## config.mk

```make
export PLATFORM = ihp-sg13g2
export DESIGN_NAME = yas_router_core
export DESIGN_NICKNAME = d
export VERILOG_FILES = /design/src/rtl/yas_router_pkg.sv /design/src/rtl/yas_router_out_slot.sv /design/src/rtl/yas_router_core.sv
export SDC_FILE = /design/constraint.sdc
export NUM_CORES = 1
export LEC_CHECK = 0
export BUFFER_PORTS_ARGS = -buffer_cell sg13g2_buf_1
export CAP_MARGIN = 40
export CORE_MARGIN = 24
export CORE_UTILIZATION = 45
export CTS_CLUSTER_DIAMETER = 120
export DETAILED_ROUTE_END_ITERATION = 7
export MAX_ROUTING_LAYER = Metal4
export PLACE_DENSITY_LB_ADDON = 0.25
export SLEW_MARGIN = 20
export SYNTH_ARGS = -nofsm -noshare
export SYNTH_HDL_FRONTEND = slang
export SYNTH_SLANG_ARGS = --single-unit
```

## constraint.sdc

```tcl
create_clock -name clk -period 2.8 [get_ports clk]
set_clock_uncertainty 0.1 [all_clocks]
set_input_delay 0.14 -clock clk [delete_from_list [all_inputs] [get_ports clk]]
set_output_delay 0.14 -clock clk [all_outputs]
set_load 0.01 [all_outputs]
```

## src/rtl/yas_router_pkg.sv

```systemverilog
// yas_router_pkg
// Shared definitions for the yas_router_core datapath:
//   - FSM state encoding (2-bit)
//   - header field slice helpers (len/dest split and remaining-count width)
//   - config address of the crc_en register
// Optional feature macro used by the core: YAS_ROUTER_BCAST_EN.
package yas_router_pkg;

  localparam logic [1:0] ST_IDLE_ENC = 2'd0;
  localparam logic [1:0] ST_FWD_ENC  = 2'd1;
  localparam logic [1:0] ST_CHK_ENC  = 2'd2;
  localparam logic [1:0] ST_DROP_ENC = 2'd3;

  typedef enum logic [1:0] {
    S_IDLE = ST_IDLE_ENC,
    S_FWD  = ST_FWD_ENC,
    S_CHK  = ST_CHK_ENC,
    S_DROP = ST_DROP_ENC
  } state_e;

  // Header = {len, dest}; dest occupies the low addr_w bits.
  function automatic int hdr_len_lsb(input int addr_w);
    return addr_w;
  endfunction

  function automatic int hdr_len_width(input int data_w, input int addr_w);
    return data_w - addr_w;
  endfunction

  // One extra bit so that len all-ones plus the check word still fits.
  function automatic int rem_width(input int data_w, input int addr_w);
    return data_w - addr_w + 1;
  endfunction

  // crc_en sits directly after the channel address registers.
  function automatic int cfg_crc_addr(input int num_ch);
    return num_ch;
  endfunction

endpackage

```

## src/rtl/yas_router_out_slot.sv

```systemverilog
// yas_router_out_slot
// One output channel: a data register plus its valid flag.
// Ports:
//   clk, rst_n   clock, asynchronous active-low reset
//   load_i       capture data_i and raise req_o this cycle
//   data_i       word to capture
//   ack_i        downstream accepts the held word when req_o && ack_i
//   data_o       held word
//   req_o        held word valid
//   ready_o      slot can take a new word this cycle
module yas_router_out_slot
  import yas_router_pkg::*;
#(
  parameter int DATA_WIDTH = 8
) (
  input  logic                  clk,
  input  logic                  rst_n,
  input  logic                  load_i,
  input  logic [DATA_WIDTH-1:0] data_i,
  input  logic                  ack_i,
  output logic [DATA_WIDTH-1:0] data_o,
  output logic                  req_o,
  output logic                  ready_o
);

  logic [DATA_WIDTH-1:0] data_q, data_d;
  logic                  req_q, req_d;

  // A word being acked this cycle frees the slot, so load and drain overlap.
  assign ready_o = ~req_q | ack_i;

  always_comb begin
    data_d = data_q;
    req_d  = req_q;
    if (load_i) begin
      data_d = data_i;
      req_d  = 1'b1;
    end else if (ack_i) begin
      req_d  = 1'b0;
    end
  end

  always_ff @(posedge clk or negedge rst_n) begin
    if (!rst_n) begin
      data_q <= '0;
      req_q  <= 1'b0;
    end else begin
      data_q <= data_d;
      req_q  <= req_d;
    end
  end

  assign data_o = data_q;
  assign req_o  = req_q;

endmodule

```

## src/rtl/yas_router_core.sv

```systemverilog
// yas_router_core
// Packet router: each packet's header selects every output channel whose
// address register equals the header dest field; the packet is copied to all
// of them in lock-step. Optional trailing XOR check word when crc_en is set.
// Ports:
//   clk, rst_n                 clock, asynchronous active-low reset
//   data_in/_req/_ack          input word stream
//   data_out/_req/_ack         NUM_CH output channels, channel c at [c*DATA_WIDTH +: DATA_WIDTH]
//   config_addr/_data/_en      register file: 0..NUM_CH-1 channel addr, NUM_CH crc_en
//   pkt_drop                   one-cycle pulse after a header matching no channel
//   crc_err                    one-cycle pulse after a bad check word
// Optional feature: define YAS_ROUTER_BCAST_EN to make dest all-ones address
// every channel.
module yas_router_core
  import yas_router_pkg::*;
#(
  parameter int DATA_WIDTH = 8,
  parameter int ADDR_WIDTH = 2,
  parameter int NUM_CH     = 3,
  parameter int CFG_AW     = 3
) (
  input  logic                         clk,
  input  logic                         rst_n,
  input  logic [DATA_WIDTH-1:0]        data_in,
  input  logic                         data_in_req,
  output logic                         data_in_ack,
  output logic [NUM_CH*DATA_WIDTH-1:0] data_out,
  output logic [NUM_CH-1:0]            data_out_req,
  input  logic [NUM_CH-1:0]            data_out_ack,
  input  logic [CFG_AW-1:0]            config_addr,
  input  logic [ADDR_WIDTH-1:0]        config_data,
  input  logic                         config_en,
  output logic                         pkt_drop,
  output logic                         crc_err
);

  localparam int LEN_LSB = hdr_len_lsb(ADDR_WIDTH);
  localparam int LEN_W   = hdr_len_width(DATA_WIDTH, ADDR_WIDTH);
  localparam int REM_W   = rem_width(DATA_WIDTH, ADDR_WIDTH);
  localparam logic [CFG_AW-1:0] CRC_ADDR = CFG_AW'(cfg_crc_addr(NUM_CH));

  // Config register file
  logic [ADDR_WIDTH-1:0] chaddr_q [NUM_CH];
  logic                  crc_en_q;

  // Packet state
  state_e                state_q, state_d;
  logic [REM_W-1:0]      rem_q, rem_d;
  logic [DATA_WIDTH-1:0] xor_q, xor_d;
  logic [NUM_CH-1:0]     mask_q, mask_d;
  logic                  crc_snap_q, crc_snap_d;
  logic                  pkt_drop_q, pkt_drop_d;
  logic                  crc_err_q, crc_err_d;

  logic [ADDR_WIDTH-1:0] hdr_dest;
  logic [LEN_W-1:0]      hdr_len;
  logic [NUM_CH-1:0]     addr_match;
  logic [NUM_CH-1:0]     hdr_mask;
  logic [NUM_CH-1:0]     ready;
  logic [NUM_CH-1:0]     load;

  assign hdr_dest = data_in[ADDR_WIDTH-1:0];
  assign hdr_len  = data_in[LEN_LSB +: LEN_W];

  genvar gi;
  generate
    for (gi = 0; gi < NUM_CH; gi++) begin : g_ch
      always_ff @(posedge clk or negedge rst_n) begin
        if (!rst_n) begin
          chaddr_q[gi] <= ADDR_WIDTH'(gi);
        end else if (config_en && (config_addr == CFG_AW'(gi))) begin
          chaddr_q[gi] <= config_data;
        end
      end

      assign addr_match[gi] = (hdr_dest == chaddr_q[gi]);

      yas_router_out_slot #(
        .DATA_WIDTH(DATA_WIDTH)
      ) u_slot (
        .clk     (clk),
        .rst_n   (rst_n),
        .load_i  (load[gi]),
        .data_i  (data_in),
        .ack_i   (data_out_ack[gi]),
        .data_o  (data_out[gi*DATA_WIDTH +: DATA_WIDTH]),
        .req_o   (data_out_req[gi]),
        .ready_o (ready[gi])
      );
    end
  endgenerate

`ifdef YAS_ROUTER_BCAST_EN
  assign hdr_mask = (&hdr_dest) ? {NUM_CH{1'b1}} : addr_match;
`else
  assign hdr_mask = addr_match;
`endif

  always_ff @(posedge clk or negedge rst_n) begin
    if (!rst_n) begin
      crc_en_q <= 1'b0;
    end else if (config_en && (config_addr == CRC_ADDR)) begin
      crc_en_q <= config_data[0];
    end
  end

  always_comb begin
    state_d     = state_q;
    rem_d       = rem_q;
    xor_d       = xor_q;
    mask_d      = mask_q;
    crc_snap_d  = crc_snap_q;
    pkt_drop_d  = 1'b0;
    crc_err_d   = 1'b0;
    data_in_ack = 1'b0;
    load        = '0;

    case (state_q)
      S_IDLE: begin
        // An unmatched header is swallowed without waiting on any channel.
        data_in_ack = data_in_req && ((hdr_mask == '0) || (&(ready | ~hdr_mask)));
        if (data_in_ack) begin
          // Snapshot routing and check mode so mid-packet writes wait a packet.
          mask_d     = hdr_mask;
          crc_snap_d = crc_en_q;
          if (hdr_mask != '0) begin
            load  = hdr_mask;
            rem_d = REM_W'(hdr_len);
            xor_d = data_in;
            if (hdr_len != '0) begin
              state_d = S_FWD;
            end else if (crc_en_q) begin
              state_d = S_CHK;
            end
          end else begin
            pkt_drop_d = 1'b1;
            rem_d      = REM_W'(hdr_len) + REM_W'(crc_en_q);
            if (rem_d != '0) begin
              state_d = S_DROP;
            end
          end
        end
      end
      S_FWD: begin
        data_in_ack = data_in_req && (&(ready | ~mask_q));
        if (data_in_ack) begin
          load  = mask_q;
          xor_d = xor_q ^ data_in;
          rem_d = rem_q - REM_W'(1);
          if (rem_q == REM_W'(1)) begin
            state_d = crc_snap_q ? S_CHK : S_IDLE;
          end
        end
      end
      S_CHK: begin
        data_in_ack = data_in_req && (&(ready | ~mask_q));
        if (data_in_ack) begin
          load      = mask_q;
          crc_err_d = (data_in != xor_q);
          state_d   = S_IDLE;
        end
      end
      S_DROP: begin
        data_in_ack = data_in_req;
        if (data_in_ack) begin
          rem_d = rem_q - REM_W'(1);
          if (rem_q == REM_W'(1)) begin
            state_d = S_IDLE;
          end
        end
      end
      default: state_d = S_IDLE;
    endcase
  end

  always_ff @(posedge clk or negedge rst_n) begin
    if (!rst_n) begin
      state_q    <= S_IDLE;
      rem_q      <= '0;
      xor_q      <= '0;
      mask_q     <= '0;
      crc_snap_q <= 1'b0;
      pkt_drop_q <= 1'b0;
      crc_err_q  <= 1'b0;
    end else begin
      state_q    <= state_d;
      rem_q      <= rem_d;
      xor_q      <= xor_d;
      mask_q     <= mask_d;
      crc_snap_q <= crc_snap_d;
      pkt_drop_q <= pkt_drop_d;
      crc_err_q  <= crc_err_d;
    end
  end

  assign pkt_drop = pkt_drop_q;
  assign crc_err  = crc_err_q;

endmodule

```

==> flow_summary_export.csv, run 1 <==
group,metric,value,unit
sta,hold_viol,0,
sta,maxSlewHeadroom,86.3,%
critical_path,endpoint_kind,"primary output",
outcome,result_of_the_run,"finished, violations left",
logic_synthesis,synthDominantAreaCellType,"dfrbpq_1",
critical_path,worstSetupPathType,"flop to primary output",
clock_network,cts_setup_buffers,0,
logic_synthesis,yosys-top-cells-count,"57 x dfrbpq_1, 29 x mux2_1, 20 x o21ai_1, 17 x nor2_1",
critical_path,path_cells,"nor2b_1 -> nor2b_1 -> nand4_1 -> buf_1 -> and3_1 -> buf_1 -> nand2_1 -> buf_1",
clock_network,tritoncts,"built",
global_route,globalRouteTotalUtil,8.46,%
die,fp.coreArea,0.0115,mm^2
logic_synthesis,synthMostInstantiatedCell,"dfrbpq_1",
power_and_ir_drop,vdd_ir_drop_max,0.00310,V
logic_synthesis,area_share_of_the_leading_cell_type_in_the_synthesized_netlist,52.2,%
critical_path,cp_launch_type,"flop",
final_layout,final-seq-area,0.00279,mm^2
sta,drv_slew,0,
place,hpwl,7890,um
place,port-buffer-count,49,
logic_synthesis,ys_seq_area_share,52.2,%
place,routabilityCongestion,0.615,
final_layout,final_antenna_diode_count,0,
clock_network,clkLatencyLatePin,330,ps
global_route,gr-total-overflow,0,
critical_path,critical-path-max-stage-delay,330,ps
final_layout,design.final.nets,392,
drt,firstDrtPassIters,4,
drt,drt-initial-drc-count,178,
sta,max_clock_freq,469,MHz
sta,grt_setup_unrepaired,"false",
global_route,number_of_global_route_vias_before_repair,2523,
die,chipWidth,157,um
sta,final.setup.tns,0,ps
logic_synthesis,synth_fp_nets,310,
final_layout,post_route_cells_drive_above_1_share,5.31,%
logic_synthesis,synth_area,0.00535,mm^2
drt,metal4_layer_wire_length_in_the_routed_design,240,um
drt,drt.antenna.violating_nets,0,
sta,report.final.setup_viol,0,
drt,num_vias,2374,
final_layout,footprint_of_the_multi_input_gates,0.00224,mm^2
final_layout,utilization,54.2,%
clock_network,cts.root.buffer_cell,"buf_4",
die,well_tap_count,0,
drt,postRouteWirelength,10300,um
critical_path,cpMaxStageDelayCell,"nand4_1",
place,dpl.cell_count,343,
power_and_ir_drop,leakage_power,365,nW
clock_network,clk_pin_slew,30,ps
logic_synthesis,number_of_synthesized_register_bits,57,
logic_synthesis,yosys-top-cells-area,"dfrbpq_1 52%, mux2_1 9.8%, a221oi_1 3.8%",
global_route,antenna_found_initial,0,
drt,via_per_inst,6.30,
global_route,pin_count_of_the_biggest_net_entering_global_routing,17,
clock_network,cts-resized-gates,0,
sta,time_the_final_worst_path_needs_with_i_o_delays_and_setup,2130,ps
outcome,failing_checks,"fanout limit",
logic_synthesis,count_of_yosys_warnings_during_synthesis,1,
final_layout,final_design_area_no_fill,0.00625,mm^2
drt,metal3_wl_post_dr,4180,um
hold_path,hp-class,"primary input to flop",
die,row_count,28,
job,cap_violations,0,
critical_path,worstPathArrival,1890,ps
power_and_ir_drop,power_density,524,mW/mm^2
critical_path,required_time_of_the_worst_setup_path,2560,ps
final_layout,syn_to_final_growth,16.9,%
final_layout,filler_cell_count,643,
drt,wl_per_cell,27.3,um
die,starting_density_of_the_core,46.4,%
clock_network,cts_made_buffers,17,
die,dieArea,0.0247,mm^2
place,placedInstanceArea,0.00566,mm^2
final_layout,stdcell_count,377,
logic_synthesis,postSynthCellCount,290,
clock_network,cts_sinks,57,
power_and_ir_drop,power,3.28,mW
sta,tightest_slew,344,ps
logic_synthesis,ys_dominant_reg_cell,"dfrbpq_1",
logic_synthesis,number_of_distinct_library_cell_variants_in_the_gate_level_netlist_after_synthesis,30,
drt,wl_metal2,5870,um
drt,detail_route.drc_violations,0,
critical_path,worst_path_max_fanout,8,
sta,fanout_violations,1,
clock_network,clock_tree.htree_level_count,4,
global_route,grt_first_pass_wirelength,16400,um
die,dieHeight,157,um
die,io_pins,50,
logic_synthesis,synth.avg_cell_area,18.5,um^2
sta,timing.final.crit_share,76.1,%
clock_network,cts.path.max_buffers,2,
critical_path,critPathMostFrequentCell,"buf_1",
==> worst paths after layout <==
| check | from | endpoint | slack [ps] | cells after the start |
|---|---|---|---|---|
| worst max-delay path | state_q[1] | data_in_ack | 670 | 8 |
| worst min-delay path | config_en | chaddr_q[4] | 40 | 4 |
| worst max register to register | state_q[1] | rem_q[5] | 930 | 8 |
| worst min register to register | crc_snap_q | crc_snap_q | 210 | 2 |
| max in group asynchronous | rst_n | chaddr_q[0] | 1920 | 4 |
| min in group asynchronous | rst_n | g_ch[2].u_slot.data_o[2] | 100 | 2 |
==> stage by stage <==
stage                     setup slack [ps]  hold slack [ps]
after CTS                              654             28.8
after global routing                   466             30.6
after detailed placement               905              190
after global placement                1010              192
after floorplan                       1440              112
final                                  670             41.4
==> layout by cell type (no fill, tap or decap), types with 12 or more instances in the layout <==
cell type	count
inv_1	23
buf_1	74
o21ai_1	20
a21oi_1	12
and2_1	14
nor2_1	17
dfrbpq_1	57
a221oi_1	14
buf_8	16
nand2_1	16
mux2_1	29
==> layout make-up <==
class / instances / share of cell area (%)
Sequential cell: 57 / 44.7
Multi-Input combinational cell: 196 / 35.9
Timing Repair Buffer: 84 / 11.2
Clock buffer: 17 / 6.27
Inverter: 16 / 1.39
Clock inverter: 7 / 0.609
==> critical path: cells and delay by family (launching register included) <==
kind	cells	cell delay (ps)
buffers and inverters	3	490
flip-flops	1	230
AND/OR/NAND/NOR	5	840
==> power breakdown <==
group	switching [mW]	total, mW	internal, mW
registers	0.149	1.74	1.59
logic	0.435	0.849	0.414
clock network	0.247	0.684	0.437
total	0.831	3.28	2.44
==> routing by layer <==
| layer | GRT usage, % | vias to the layer above | share of wire [%] |
|---|---|---|---|
| Metal3 | 8.81 | 40 | 41 |
| Metal5 | - | - | 0 |
| Metal1 | - | 1234 | - |
| Metal4 | 0.169 | 0 | 2.3 |
| Metal2 | 16.3 | 1100 | 57 |
==> cells by family (layout without fill, tap and decap cells) <==
logic type                Yosys count  after routing  synth area share (%)
DFF                                57             57                  52.2
muxes                              29             29                  9.83
buffers and inverters              37            124                  5.90
and+or+nand+nor                    93             93                  15.8
xor gates and xnor gates           16             16                  4.34
AOI/OAI and AO/OA                  58             58                  12.0
==> repair_timing <==
item,CTS,global route
endpoints found under the hold margin,10,0
setup endpoints to repair,0,0
hold buffers,10,0
==> state kept, by name, indices dropped and copies added (netlist names), 2 cells and up <==
signal              flops
rem_q                   7
g_ch.u_slot.data_o     24
chaddr_q                6
xor_q                   8
g_ch.u_slot.req_o       3
mask_q                  3
state_q                 2
Note: power is estimated with default switching activity, not from simulation.
==> inputs of run 2 (changes only) <==
--- a/config.mk
+++ b/config.mk
@@ -5,6 +5,7 @@
 export SDC_FILE = /design/constraint.sdc
 export NUM_CORES = 1
 export LEC_CHECK = 0
+export ABC_AREA = 1
 export BUFFER_PORTS_ARGS = -buffer_cell sg13g2_buf_1
 export CAP_MARGIN = 40
 export CORE_MARGIN = 24
==> constraint.sdc (replaced) <==
create_clock -name clk -period 2 [get_ports clk]
set_clock_uncertainty 0.1 [all_clocks]
set_input_delay 0.1 -clock clk [delete_from_list [all_inputs] [get_ports clk]]
set_output_delay 0.1 -clock clk [all_outputs]
set_load 0.01 [all_outputs]
==> run 2 against run 1 <==
  * The flow still finishes with violations (fanout limit)
  * Synthesized cell count increased by 26%
  * Worst setup slack got worse by 340 ps
  * Combinational power increased by 55%
  * Global-route usage about the same
  * Area after synthesis increased by 2.6%
  * Highest routed layer unchanged
  * Register-to-register slack got worse by 490 ps
  * Flip-flop and latch count unchanged
  * First-iteration DRC count decreased by 29%
  * Power increased by 43%
  * Cell count increased by 23%
==> flow_summary_export.csv, run 2 <==
group,metric,value,unit
place,port-buffer-count,49,
critical_path,cp_launch_type,"primary input",
critical_path,crit-reg2reg-launch,"state_q[0]",
power_and_ir_drop,leakage_power,356,nW
logic_synthesis,ys_dominant_reg_cell,"dfrbpq_1",
final_layout,layout_common_cells,"75 x nand2_1, 69 x buf_1, 57 x dfrbpq_1",
place,routabilityCongestion,0.608,
critical_path,worstPathArrival,1770,ps
job,cap_violations,0,
critical_path,wp_depth,7,
drt,via_per_inst,5.89,
drt,drt.antenna.violating_nets,0,
power_and_ir_drop,cell_int_power,3.35,mW
logic_synthesis,number_of_synthesized_register_bits,57,
die,chipWidth,158,um
hold_path,hp-class,"primary input to flop",
clock_network,cts-resized-gates,0,
clock_network,cts_made_buffers,17,
final_layout,largest_register_ff_count,24,
logic_synthesis,synth.avg_cell_area,15.1,um^2
critical_path,endpoint_kind,"flop",
critical_path,critPathMostFrequentCell,"dlygate4sd3_1",
final_layout,final_design_area_no_fill,0.00655,mm^2
sta,hold_viol,0,
sta,drv_slew,0,
final_layout,mostFrequentLayoutCell,"nand2_1",
clock_network,cts.path.max_buffers,2,
logic_synthesis,yosys-top-cells-area,"dfrbpq_1 51%, nand2_1 9.9%, nor2_1 6.2%",
final_layout,post_route_cells_drive_above_1_share,6.90,%
drt,firstDrtPassIters,4,
final_layout,design.final.nets,479,
clock_network,clkLatencyLatePin,330,ps
die,dieHeight,158,um
sta,worst_hold_slack,19.3,ps
critical_path,required_time_of_the_worst_setup_path,2100,ps
power_and_ir_drop,power_switching,1.33,mW
drt,drt-initial-drc-count,127,
drt,num_vias,2731,
critical_path,worst_reg2reg_endpoint,"g_ch[1].u_slot.data_o[5]",
hold_path,hold_path.startpoint,"data_in_req",
clock_network,clk_pin_slew,30,ps
hold_path,worstHoldEndpoint,"crc_err",
sta,tightest_slew,351,ps
sta,timing.final.crit_share,83.4,%
critical_path,setup.reg_to_reg.worst_slack,440,ps
power_and_ir_drop,seq_power_share,51.7,%
sta,time_the_final_worst_path_needs_with_i_o_delays_and_setup,1670,ps
global_route,globalRouteTotalUtil,8.50,%
drt,wl_per_cell,23.7,um
logic_synthesis,number_of_distinct_library_cell_variants_in_the_gate_level_netlist_after_synthesis,27,
final_layout,final_antenna_diode_count,0,
sta,max_clock_freq,599,MHz
drt,postRouteWirelength,11000,um
global_route,antenna_found_initial,0,
die,row_count,28,
critical_path,cpMaxStageDelayCell,"dlygate4sd3_1",
logic_synthesis,yosys-top-cells-count,"75 x nand2_1, 57 x dfrbpq_1, 47 x nor2_1, 37 x a21oi_1, 30 x inv_1",
outcome,result_of_the_run,"finished, violations left",
power_and_ir_drop,power_density,714,mW/mm^2
critical_path,worst_r2r_path_depth,12,
logic_synthesis,area_share_of_the_leading_cell_type_in_the_synthesized_netlist,50.9,%
logic_synthesis,count_of_yosys_warnings_during_synthesis,1,
sta,maxSlewHeadroom,86.0,%
global_route,gr-total-overflow,0,
clock_network,tritoncts,"built",
logic_synthesis,synth_fp_nets,384,
sta,fanout_violations,1,
clock_network,cts_setup_buffers,0,
global_route,number_of_global_route_vias_before_repair,2777,
logic_synthesis,synthMostInstantiatedCell,"nand2_1",
die,fp.coreArea,0.0117,mm^2
critical_path,path_cells,"dlygate4sd3_1 -> buf_1 -> inv_1 -> nand4_1 -> dlygate4sd3_1 -> o21ai_1 -> dlygate4sd3_1",
global_route,pin_count_of_the_biggest_net_entering_global_routing,17,
logic_synthesis,synthDominantAreaCellType,"dfrbpq_1",
die,dieArea,0.0251,mm^2
power_and_ir_drop,combinationalPowerShare,28.2,%
logic_synthesis,ys_seq_area_share,50.9,%
critical_path,worstSetupPathType,"primary input to flop",
hold_path,hold_depth,5,
power_and_ir_drop,power.share.switching,28.4,%
place,placedInstanceArea,0.00584,mm^2
sta,final.setup.tns,0,ps
drt,detail_route.drc_violations,0,
place,hpwl,8420,um
clock_network,clock_tree.htree_level_count,4,
critical_path,timing.critical_path.max_delay_family,"buffers and inverters",
logic_synthesis,synth_area,0.00549,mm^2
outcome,failing_checks,"fanout limit",
critical_path,crit_buf_inv,5,
critical_path,worst_path_max_fanout,3,
critical_path,critical-path-max-stage-delay,470,ps
logic_synthesis,postSynthCellCount,364,
clock_network,cts_sinks,57,
die,io_pins,50,
clock_network,postCtsHoldBufs,17,
sta,grt_setup_unrepaired,"false",
power_and_ir_drop,power.share.clock,20.2,%
power_and_ir_drop,vdd_ir_drop_max,0.00668,V
sta,report.final.setup_viol,0,
final_layout,syn_to_final_growth,19.4,%
global_route,grt_first_pass_wirelength,17600,um
die,well_tap_count,0,
clock_network,cts.root.buffer_cell,"buf_4",
die,starting_density_of_the_core,47.0,%
-- run 2: kinds of logic (layout without fill, tap and decap cells) --
family | after synthesis | in the layout | share of synthesized area [%]
xor+xnor | 20 | 20 | 5.29
simple gates | 179 | 179 | 26.9
compound gates | 66 | 66 | 10.9
flops | 57 | 57 | 50.9
buf+inv | 42 | 142 | 5.98
-- run 2: per-layer routing --
layer | global-route usage [%] | wire length, um | vias to the layer above
Metal4 | 0 | 289 | 0
Metal5 | - | 0 | -
Metal2 | 14.8 | 5760 | 1238
Metal3 | 10.2 | 4950 | 64
Metal1 | - | - | 1429
-- run 2: worst max path at each step --
stage | from | to
global placement | data_in[0] | xor_q[5]
CTS | state_q[0] | g_ch[2].u_slot.data_o[4]
finish | config_addr[1] | chaddr_q[5]
floorplan | state_q[0] | g_ch[2].u_slot.data_o[5]
global route | state_q[0] | g_ch[2].u_slot.data_o[4]
detailed placement | data_in[0] | xor_q[5]
-- run 2: worst min-delay path, cell delays in order --
cell and delay (ps):
buf_1 90, nand2_1 60, nor2_1 70, nand2b_1 50
a21oi_1 40
-- run 2: area by class of cell --
type                       instances  area [um^2]
clock buffer                      17          392
sequential                        57         2790
inverter                          31          174
clock inverter                     7         38.1
multi-input combinational        265         2370
fill                             661         5130
timing repair buffer              87          787
-- run 2: metrics by stage --
step | total power, mW | cells | util, % | worst slack (ps)
global route | 4.99 | 464 | 56.1 | 273
floorplan | 3.34 | 364 | - | 842
detailed placement | 3.73 | 423 | 50.0 | 417
global placement | 3.72 | 423 | 50.0 | 433
finish | 4.68 | 464 | 56.1 | 332
CTS | 4.72 | 464 | 56.1 | 452
-- run 2: power groups by stage --
| stage | registers (mW) | logic (mW) | clock network (mW) |
|---|---|---|---|
| 3_3_place_gp | 2.44 | 1.28 | 0 |
| 3_5_place_dp | 2.43 | 1.30 | 0 |
| 4_1_cts | 2.42 | 1.34 | 0.960 |
| 5_1_grt | 2.47 | 1.51 | 1.01 |
| 6_report | 2.42 | 1.32 | 0.944 |
| 2_1_floorplan | 2.43 | 0.907 | 0 |
==> inputs of run 3 (changes only) <==
==> constraint.sdc (replaced) <==
create_clock -name clk -period 1.7 [get_ports clk]
set_clock_uncertainty 0.1 [all_clocks]
set_input_delay 0.085 -clock clk [delete_from_list [all_inputs] [get_ports clk]]
set_output_delay 0.085 -clock clk [all_outputs]
set_load 0.01 [all_outputs]
==> run 3 against run 2 <==
  * The run still ends with fanout limit unresolved
  * Via count up 0.88%
  * Die area unchanged
  * Power grew 18%
  * Critical path depth is the same
  * Worst setup slack worse by 67 ps
  * Wire length grew 0.51%
  * First-iteration DRC count grew 15%
  * Sequential share of layout area decreased by 0.57 points
  * Core utilization grew 0.76 points
  * Hold slack worse by 9.4 ps
  * Sequential power increased by 17%
  * Combinational power up 18%
  * Critical path type is now flop to primary output
==> flow_summary_export.csv, run 3 (synthesis results as in run 2) <==
group,metric,value,unit
outcome,result_of_the_run,"finished, violations left",
outcome,failing_checks,"fanout limit",
critical_path,critical-path-max-stage-delay,190,ps
critical_path,cpMaxStageDelayCell,"dfrbpq_1",
drt,num_vias,2755,
clock_network,cts.root.buffer_cell,"buf_4",
power_and_ir_drop,leakage_power,353,nW
drt,wl_per_cell,23.3,um
critical_path,setup.reg_to_reg.worst_slack,280,ps
global_route,antenna_found_initial,0,
final_layout,largest_register_ff_count,24,
global_route,globalRouteTotalUtil,8.55,%
final_layout,filler_cell_count,657,
final_layout,design.final.nets,489,
die,dieHeight,158,um
die,fp.coreArea,0.0117,mm^2
sta,max_clock_freq,697,MHz
critical_path,path_cells,"xnor2_1 -> nand3_1 -> nand2_1 -> nor2_2 -> nand2_1 -> nand3_1 -> buf_1",
critical_path,endpoint_kind,"primary output",
sta,final_critical_path_setup_slack,265,ps
final_layout,mostFrequentLayoutCell,"buf_1",
place,port-buffer-count,49,
clock_network,clock_tree.htree_level_count,4,
power_and_ir_drop,power_density,833,mW/mm^2
sta,fanout_violations,1,
final_layout,layout_common_cells,"78 x buf_1, 75 x nand2_1, 57 x dfrbpq_1",
critical_path,worstSetupPathType,"flop to primary output",
global_route,pin_count_of_the_biggest_net_entering_global_routing,17,
sta,maxSlewHeadroom,89.5,%
hold_path,hp-class,"primary input to flop",
sta,timing.final.crit_share,84.4,%
drt,firstDrtPassIters,4,
critical_path,worstPathArrival,1250,ps
final_layout,post_route_cells_drive_above_1_share,6.54,%
clock_network,cts.path.max_buffers,2,
sta,grt_setup_unrepaired,"false",
die,starting_density_of_the_core,47.0,%
power_and_ir_drop,vdd_ir_drop_max,0.0110,V
clock_network,cts_sinks,57,
drt,drt.antenna.violating_nets,0,
place,hpwl,8480,um
power_and_ir_drop,power,5.53,mW
sta,worst_hold_slack,9.93,ps
drt,drt-initial-drc-count,146,
die,chipWidth,158,um
place,routabilityCongestion,0.618,
global_route,number_of_global_route_vias_before_repair,2850,
critical_path,timing.critical_path.max_delay_family,"simple AND/OR/NAND/NOR gates",
drt,via_per_inst,5.81,
critical_path,crit_buf_inv,1,
die,well_tap_count,0,
sta,final.setup.tns,0,ps
place,place_worst_setup_slack,243,ps
clock_network,cts_made_buffers,17,
drt,postRouteWirelength,11100,um
place,placedInstanceArea,0.00590,mm^2
die,dieArea,0.0251,mm^2
final_layout,syn_to_final_growth,21.0,%
critical_path,worst_path_max_fanout,5,
global_route,grt_first_pass_wirelength,17700,um
clock_network,tritoncts,"built",
drt,detail_route.drc_violations,0,
sta,drv_slew,0,
sta,hold_viol,0,
job,cap_violations,0,
clock_network,clk_pin_slew,30,ps
sta,report.final.setup_viol,0,
clock_network,clkLatencyLatePin,330,ps
critical_path,required_time_of_the_worst_setup_path,1510,ps
die,row_count,28,
global_route,gr-total-overflow,0,
die,io_pins,50,
final_layout,final_design_area_no_fill,0.00664,mm^2
final_layout,final_antenna_diode_count,0,
critical_path,cp_launch_type,"flop",
sta,time_the_final_worst_path_needs_with_i_o_delays_and_setup,1430,ps
sta,tightest_slew,264,ps
## run 3: cell count changes in the layout (fill, tap and decap cells not counted), sizes merged
cell         previous run  this run
dlygate4sd3            17        19
buf                    87        95
## run 3: final timing paths
check                            startpoint                        to  cells past startpoint
min in group asynchronous             rst_n  g_ch[2].u_slot.data_o[4]                      2
worst max register to register  chaddr_q[3]  g_ch[1].u_slot.data_o[5]                      9
worst min-delay path             data_in[7]                  rem_q[5]                      5
worst max-delay path            chaddr_q[3]               data_in_ack                      7
worst min register to register     rem_q[6]                  rem_q[6]                      2
max in group asynchronous             rst_n                 mask_q[2]                      4
## run 3: layout make-up
type,instances,area [um^2],share of cell area [%]
Clock buffer,17,392,5.90
Clock inverter,7,38.1,0.574
Inverter,31,174,2.62
Multi-Input combinational cell,265,2370,35.7
Sequential cell,57,2790,42.0
Timing Repair Buffer,97,876,13.2
## run 3: report_power, final
group,switching (mW),total (mW),internal [mW]
logic,0.943,1.56,0.620
clock network,0.401,1.12,0.720
registers,0.235,2.84,2.61
## run 3: layer usage
metal / vias up / routed length (um) / GRT usage (%)
Metal5: - / 0 / -
Metal1: 1449 / - / -
Metal4: 0 / 298 / 0.141
Metal3: 63 / 5170 / 10.3
Metal2: 1243 / 5590 / 14.7
## run 3: worst reg2reg max path, delay by kind of cell, from the launching register on
kind	cells	stage delay, ps
AO/OA/AOI/OAI	1	80
XOR/XNOR	1	120
AND/OR/NAND/NOR	6	630
buffers and inverters	1	190
flip-flops	1	190
## run 3: what timing repair did
action / 4_1_cts / 5_1_grt
setup endpoints to repair: 0 / 0
setup buffers: 0 / 0
gates resized for setup: 0 / 0
hold buffers: 19 / 0
endpoints found under the hold margin: 20 / 0
## run 3: stage by stage
step,utilization (%),std cells
6_report,56.8,474
2_1_floorplan,-,364
3_3_place_gp,50.5,431
3_5_place_dp,50.5,431
4_1_cts,56.8,474
5_1_grt,56.8,474
